## src/rtl/sccpu_mem_responder.sv

```systemverilog
// Memory-side responder for the single-cycle CPU: loadable instruction memory,
// data memory, and LOAD/RUN/HALT sequencing with a saturating run-cycle counter.
module sccpu_mem_responder #(
  parameter int          IMEM_AW   = 5,
  parameter int          DMEM_AW   = 5,
  parameter logic [31:0] HALT_INST = 32'h08000000
) (
  input  logic        clock,
  input  logic        resetn,
  input  logic [31:0] pc,
  output logic [31:0] inst,
  input  logic [31:0] alu_out,
  input  logic [31:0] data,
  input  logic        wmem,
  output logic [31:0] mem,
  input  logic        load_valid,
  output logic        load_ready,
  input  logic [31:0] load_data,
  input  logic        load_last,
  output logic        run,
  output logic        halted,
  output logic [31:0] cycle_count
);

  localparam int IW = 1 << IMEM_AW;
  localparam int DW = 1 << DMEM_AW;

  typedef enum logic [1:0] {S_LOAD, S_RUN, S_HALT} state_t;

  state_t               r_state;
  logic [IMEM_AW-1:0]   r_ptr;
  logic [IW-1:0]        r_ivld;
  logic [DW-1:0]        r_dvld;
  logic [31:0]          r_imem [IW];
  logic [31:0]          r_dmem [DW];
  logic                 r_load_ready;
  logic                 r_run;
  logic                 r_halted;
  logic [31:0]          r_cnt;
  logic [31:0]          r_prev_pc;

  logic [IMEM_AW-1:0]   w_iidx;
  logic [DMEM_AW-1:0]   w_didx;
  logic                 w_pc_in;
  logic                 w_d_in;
  logic [31:0]          w_fetch;
  logic                 w_hs;
  logic                 w_load_done;
  logic                 w_store;
  logic                 w_halt;
  logic                 w_unused;

  assign w_iidx  = pc[IMEM_AW+1:2];
  assign w_didx  = alu_out[DMEM_AW+1:2];
  assign w_pc_in = (pc[31:IMEM_AW+2] == '0);
  assign w_d_in  = (alu_out[31:DMEM_AW+2] == '0);
  assign w_unused = ^{pc[1:0], alu_out[1:0]};

  // Reads stay live in HALT so a debugger can still inspect both memories.
  assign w_fetch = (r_state != S_LOAD && w_pc_in && r_ivld[w_iidx]) ? r_imem[w_iidx] : HALT_INST;
  assign inst    = w_fetch;
  assign mem     = (w_d_in && r_dvld[w_didx]) ? r_dmem[w_didx] : '0;

  assign w_hs        = (r_state == S_LOAD) && load_valid && r_load_ready;
  assign w_load_done = w_hs && (load_last || r_ptr == '1);
  assign w_store     = (r_state == S_RUN) && wmem && w_d_in;
  // A jump-to-self on the halt pattern: same pc on two consecutive edges.
  assign w_halt      = (r_state == S_RUN) && (w_fetch == HALT_INST) && (pc == r_prev_pc);

  // Array contents are never reset; the valid bits decide visibility.
  always_ff @(posedge clock) begin
    if (w_hs)    r_imem[r_ptr]  <= load_data;
    if (w_store) r_dmem[w_didx] <= data;
  end

  always_ff @(posedge clock or negedge resetn) begin
    if (!resetn) begin
      r_state      <= S_LOAD;
      r_ptr        <= '0;
      r_ivld       <= '0;
      r_dvld       <= '0;
      r_load_ready <= 1'b0;
      r_run        <= 1'b0;
      r_halted     <= 1'b0;
      r_cnt        <= '0;
      r_prev_pc    <= '0;
    end else begin
      r_prev_pc <= pc;
      case (r_state)
        S_LOAD: begin
          if (w_hs) begin
            r_ivld[r_ptr] <= 1'b1;
            r_ptr         <= r_ptr + IMEM_AW'(1);
          end
          if (w_load_done) begin
            r_state      <= S_RUN;
            r_load_ready <= 1'b0;
            r_run        <= 1'b1;
          end else begin
            r_load_ready <= 1'b1;
          end
        end
        S_RUN: begin
          if (r_cnt != '1) r_cnt <= r_cnt + 32'd1;
          if (w_store) r_dvld[w_didx] <= 1'b1;
          if (w_halt) begin
            r_state  <= S_HALT;
            r_run    <= 1'b0;
            r_halted <= 1'b1;
          end
        end
        default: ;
      endcase
    end
  end

  assign load_ready  = r_load_ready;
  assign run         = r_run;
  assign halted      = r_halted;
  assign cycle_count = r_cnt;

endmodule

```

## config.mk

```make
export PLATFORM = asap7
export DESIGN_NAME = sccpu_mem_responder
export DESIGN_NICKNAME = d
export VERILOG_FILES = /design/src/rtl/sccpu_mem_responder.sv
export SDC_FILE = /design/constraint.sdc
export NUM_CORES = 2
export LEC_CHECK = 0
export BUFFER_PORTS_ARGS = -buffer_cell BUFx3_ASAP7_75t_R
export CORE_MARGIN = 1
export CORE_UTILIZATION = 25
export CORNER = TC
export DETAILED_ROUTE_END_ITERATION = 10
export PLACE_DENSITY = 0.41
export SYNTH_ARGS = -nofsm -noshare
export SYNTH_HDL_FRONTEND = slang
export SYNTH_SLANG_ARGS = --single-unit
```

## constraint.sdc

```tcl
# times in ps, capacitances in fF
create_clock -name clock -period 680 [get_ports clock]
set_clock_uncertainty 20 [all_clocks]
set_input_delay 68 -clock clock [delete_from_list [all_inputs] [get_ports clock]]
set_output_delay 68 -clock clock [all_outputs]
set_load 2 [all_outputs]
```

==> Word-level counts from Yosys, hierarchy flattened <==
Memories as Yosys holds them, arrays and structs flattened.
Cells that the tools add are included.
{ "classes": {"n_reduce_logical": 23, "div": 0, "muxes": 21, "eq_ne": 7, "shifts": 0, "bitwise_logic": 2, "n_mul": 0, "addsub": 2, "order_cmp": 5} }
{ "op_table": {"columns": ["operator", "count"], "rows": [
  ["two-way mux 32 bit", 2],
  ["OR 32 bit", 2],
  ["zero test 25 bit", 2],
  ["adder 32 x 1 -> 32 bit, second input constant", 1],
  ["== test 32 x 28 -> 1 bit, second input constant", 1],
  ["== test 32 bit", 1],
  ["!= test 32 bit, second input constant", 1],
  ["< comparator 5 x 6 -> 1 bit, second input constant", 3],
  ["logical AND 1 bit", 12],
  ["two-way mux 1 bit", 11],
  ["binary-select mux 1 bit (select 5 bit)", 2],
  ["demux 1 bit (select 5 bit)", 2],
  [">= comparator 5 x 1 -> 1 bit, second input constant", 2],
  ["AND reduction 2 bit", 4],
  ["adder 5 x 1 -> 5 bit, second input constant", 1],
  ["== test 5 bit, second input constant", 1],
  ["two-way mux 2 bit", 2],
  ["!= test 2 bit, second input constant", 2],
  ["one-hot mux 2 bit (2 select lines)", 1],
  ["nonzero test 2 bit", 2],
  ["AND reduction 3 bit", 1],
  ["== test 2 x 1 -> 1 bit, second input constant", 1],
  ["zero test 2 bit", 1],
  ["one-hot mux 1 bit (2 select lines)", 1],
  ["logical OR 1 bit", 1]
]} }
{ "word_totals": {"mem_bits_rw": 2048, "memories": 2, "reg_bits": 138, "latch_bits": 0, "romBits": 0} }
{ "mem_list": {"columns": ["name", "words", "width", "read_ports", "rd_ports_with_merged_regs", "wr", "line_no", "source"], "rows": [
  ["r_dmem", 32, 32, 1, 0, 1, "35", "logic [31:0] r_dmem [DW];"],
  ["r_imem", 32, 32, 1, 0, 1, "34", "logic [31:0] r_imem [IW];"]
]} }

==> Longest topological paths before layout <==
{ "logic_depth": {"depth_word": 9, "depth_mapped": 13, "mapped_depth_nobuf": 9} }

==> Worst setup path after synthesis <==
No wires, ideal clock.
{ "synth_path": {"path_type": "input to output", "from": "input port pc[2]", "to": "output port inst[0]", "arrival_time_ps": 386.0, "cell_stages": 11, "required_ps": 592.0, "slack_ps": 206.0, "cell_sequence": "BUFx6f -> BUFx6f -> BUFx2 -> BUFx2 -> OA211x2 -> OR3x1 -> AO32x1 -> OA211x2 -> INVx1 -> BUFx3 -> NOR2x1"} }
{ "synth_between": {"elab_chain_len": 4} }
{ "synth_lines": {"columns": ["item", "line_no", "source"], "rows": [
  ["start, declared", "10", "input logic [31:0] pc,"],
  ["binary-select mux 1 bit (select 5 bit)", "60", "assign w_fetch = (r_state != S_LOAD && w_pc_in && r_ivld[w_iidx]) ? r_imem[w_iidx] : HALT_INST;"],
  ["two-way mux 1 bit (implied by the code)", "60", null],
  ["logical AND 1 bit", "60", null],
  ["two-way mux 32 bit *", "60", null],
  ["end, declared", "11", "output logic [31:0] inst,"]
]} }
Every way passes the cells marked *; elsewhere a longest branch is shown, timed or not. The select of a mux whose other input is x is not followed.

==> Final worst setup path <==
{ "layout_path": {"from": "input port pc[4]", "to": "output port inst[27]"} }
Same word-level chain as after synthesis.

==> flow_metrics.py <==
metrics = {
    "placed_design": {
        "dp.cells": 12100,
        "port-buffer-count": 229,
        "place_congestion": 0.545,
        "dp_hpwl_um": 24800,
    },
    "synth": {
        "synth_top_cell_area_share_pct": 40.6,
        "seq_area_frac_synth_pct": 44.1,
        "yosys.cell_count.top_type": "AO21x1",
        "async_flop_share_pct": 6.27,
        "yosys-top-cells-count": "2104 x AO21x1, 2062 x NOR2x1, 2048 x DFFHQNx1",
        "yosys-top-cells-area": "DFFHQNx1 41%, AO21x1 13%, NOR2x1 12%",
        "netlist-cell-type-count": 44,
        "ys_warn_count": 1,
        "syn_area_per_cell_um2": 0.128,
        "yosysTopAreaCell": "DFFHQNx1",
        "synthCells": 11500,
        "synthFlopType": "DFFHQNx1",
        "synth_seq_cells": 2185,
        "synth_area_mm2": 0.00147,
    },
    "global_routing": {
        "grt_max_degree": 121,
        "grtUsageTotal_pct": 7.76,
        "grt_pass1_wl_um": 58600,
        "grt-ovfl-total": 0,
        "grt_pass1_vias": 88200,
    },
    "clock_network": {
        "cts_tree": "built",
        "clock-sinks": 2185,
        "clockBufferDepth": 4,
        "numCtsBuffers": 139,
        "root_buffer": "BUFx16f",
        "clkSlewWorstSetupHoldPaths_ps": 17,
        "htreeDepth": 4,
        "clk_latency_ps": 128,
    },
    "sta": {
        "final-setup-viol-count": 0,
        "final-hold-violation-count": 0,
        "drv_slew": 0,
        "holdWs_ps": 31.3,
        "relSlewSlack_pct": 4.44,
        "worst_pin_slew_ps": 306,
        "tns_ps": 0,
        "finalCriticalPeriod_ps": 630,
        "max_freq_mhz": 1590,
        "fin_crit_sh_pct": 92.7,
        "rsz0062_at_grt": "no",
    },
    "drt": {
        "routedWlPerCell_um": 3.26,
        "drtAntennaViolNets": 0,
        "drc": 0,
        "vias": 101000,
        "firstDrtPassIters": 4,
        "routed_via_density": 7.89,
        "finalWirelength_um": 41800,
        "first_iter_violations": 2372,
    },
    "die": {
        "ios": 232,
        "die_height_um": 78.7,
        "core-area_mm2": 0.00585,
        "die_area_mm2": 0.00619,
        "die_w_um": 78.7,
        "start_util_pct": 25.1,
        "num_rows": 283,
    },
    "critical_path": {
        "cp.required_ps": 592,
        "worst-setup-path-type": "primary input to output pin",
        "path_max_fanout": 44,
        "critPathArrivalTime_ps": 542,
        "worst_setup_path_end_kind": "output pin",
        "startpoint_type": "primary input",
    },
    "layout": {
        "nFillCells": 25100,
        "area_growth_pct": 7.24,
        "fin_cells": 12800,
        "final_nets": 11900,
        "drive_gt1_share_pct": 24.5,
        "num_antenna_cells": 0,
    },
    "status": {
        "status": "completed",
    },
    "power_and_ir_drop": {
        "p_per_area_mw_per_mm2": 5160,
        "ir_drop_v": 0.00266,
        "leakage_nw": 1470,
    },
    "run": {
        "maxCapViolations": 0,
    },
    "hold_path": {
        "hp-class": "primary input to flip-flop",
    },
}
## area by class of cell
type / instances / area (um^2) / share of cell area (%)
multi-input combinational: 7341 / 691 / 43.8
sequential: 2185 / 649 / 41.2
timing repair buffer: 988 / 87.1 / 5.53
tap: 993 / 29.0 / 1.84
inverter: 925 / 40.7 / 2.58
clock buffer: 215 / 70.6 / 4.48
tie: 137 / 5.99 / 0.380
clock inverter: 25 / 3.16 / 0.201
## metrics by stage
step	power (mW)	setup slack, ps	util [%]	instance area, um^2
after detailed placement	4.43	40.1	25.1	1470
after global routing	8.33	17.9	26.9	1580
final	8.13	49.8	26.9	1580
after CTS	8.19	19.0	26.9	1580
after global placement	4.43	36.5	25.1	1470
after floorplan	4.33	206	-	1480
## worst paths after layout
kind | cells past startpoint | start | slack [ps] | end
min | 4 | load_data[22] | 31 | r_imem[21][22]
min in group asynchronous | 7 | resetn | 41 | r_prev_pc[26]
max reg2reg | 9 | r_state[1] | 145 | r_imem[6][13]
max in group asynchronous | 8 | resetn | 436 | cycle_count[17]
max | 12 | pc[4] | 50 | inst[27]
min reg2reg | 1 | r_ivld[29] | 39 | r_ivld[29]
## power breakdown
part | leakage (nW) | switching, mW | internal, mW
Combinational | 892 | 0.324 | 0.264
Sequential | 460 | 0.0311 | 3.74
Clock | 115 | 1.45 | 2.31
Total | 1470 | 1.81 | 6.32
## sequential cells by signal, summed over array words and instances, names as in the netlist
register,flops
cycle_count,32
load_ready,1
halted,1
r_dmem,1024
r_ptr,5
r_state,2
r_imem,1024
r_dvld,32
r_ivld,32
r_prev_pc,32
## worst max-delay path, cell delays in order
cell      delay (ps)
BUFx2             18
BUFx4             36
INVx3             49
AND2x2            60
BUFx6f            34
AOI221x1          29
AO32x1            37
OA211x2           40
INVx1             18
BUFx6f            32
OR2x2             37
BUFx3             18
## layout by cell type, fill, tap and decap left out, types with 184 or more instances in the layout
cell type     n
AO21x1     2104
NOR2x1     2062
DFFHQNx1   2048
NAND2x1    1021
INVx1       922
OA211x2     849
BUFx2       498
BUFx3       400
OA21x2      324
AND2x2      211
OR3x1       184
## logic make-up after synthesis
| kind of cell | synth area share (%) |
|---|---|
| AOI/OAI and AO/OA | 24.3 |
| xor gates and xnor gates | 0.372 |
| buffers and inverters | 8.84 |
| DFF | 44.1 |
| other | 0.00297 |
| and+or+nand+nor | 22.3 |
## routing by layer
layer	track usage, %	up-vias	routed length (um)
M7	0	-	0
M5	0.896	0	657
M2	20.3	58100	19400
M4	1.27	411	2570
M1	-	38200	-
M6	0	0	0
M3	15.2	4327	19100
## what timing repair did
item | 4_1_cts | 5_1_grt
setup buffers | 1 | 0
setup endpoints to repair | 15 | 0
hold endpoints to repair | 2249 | 0
gates resized for setup | 0 | 0
hold buffers | 473 | 0
Power figures use the tool's default switching activity.
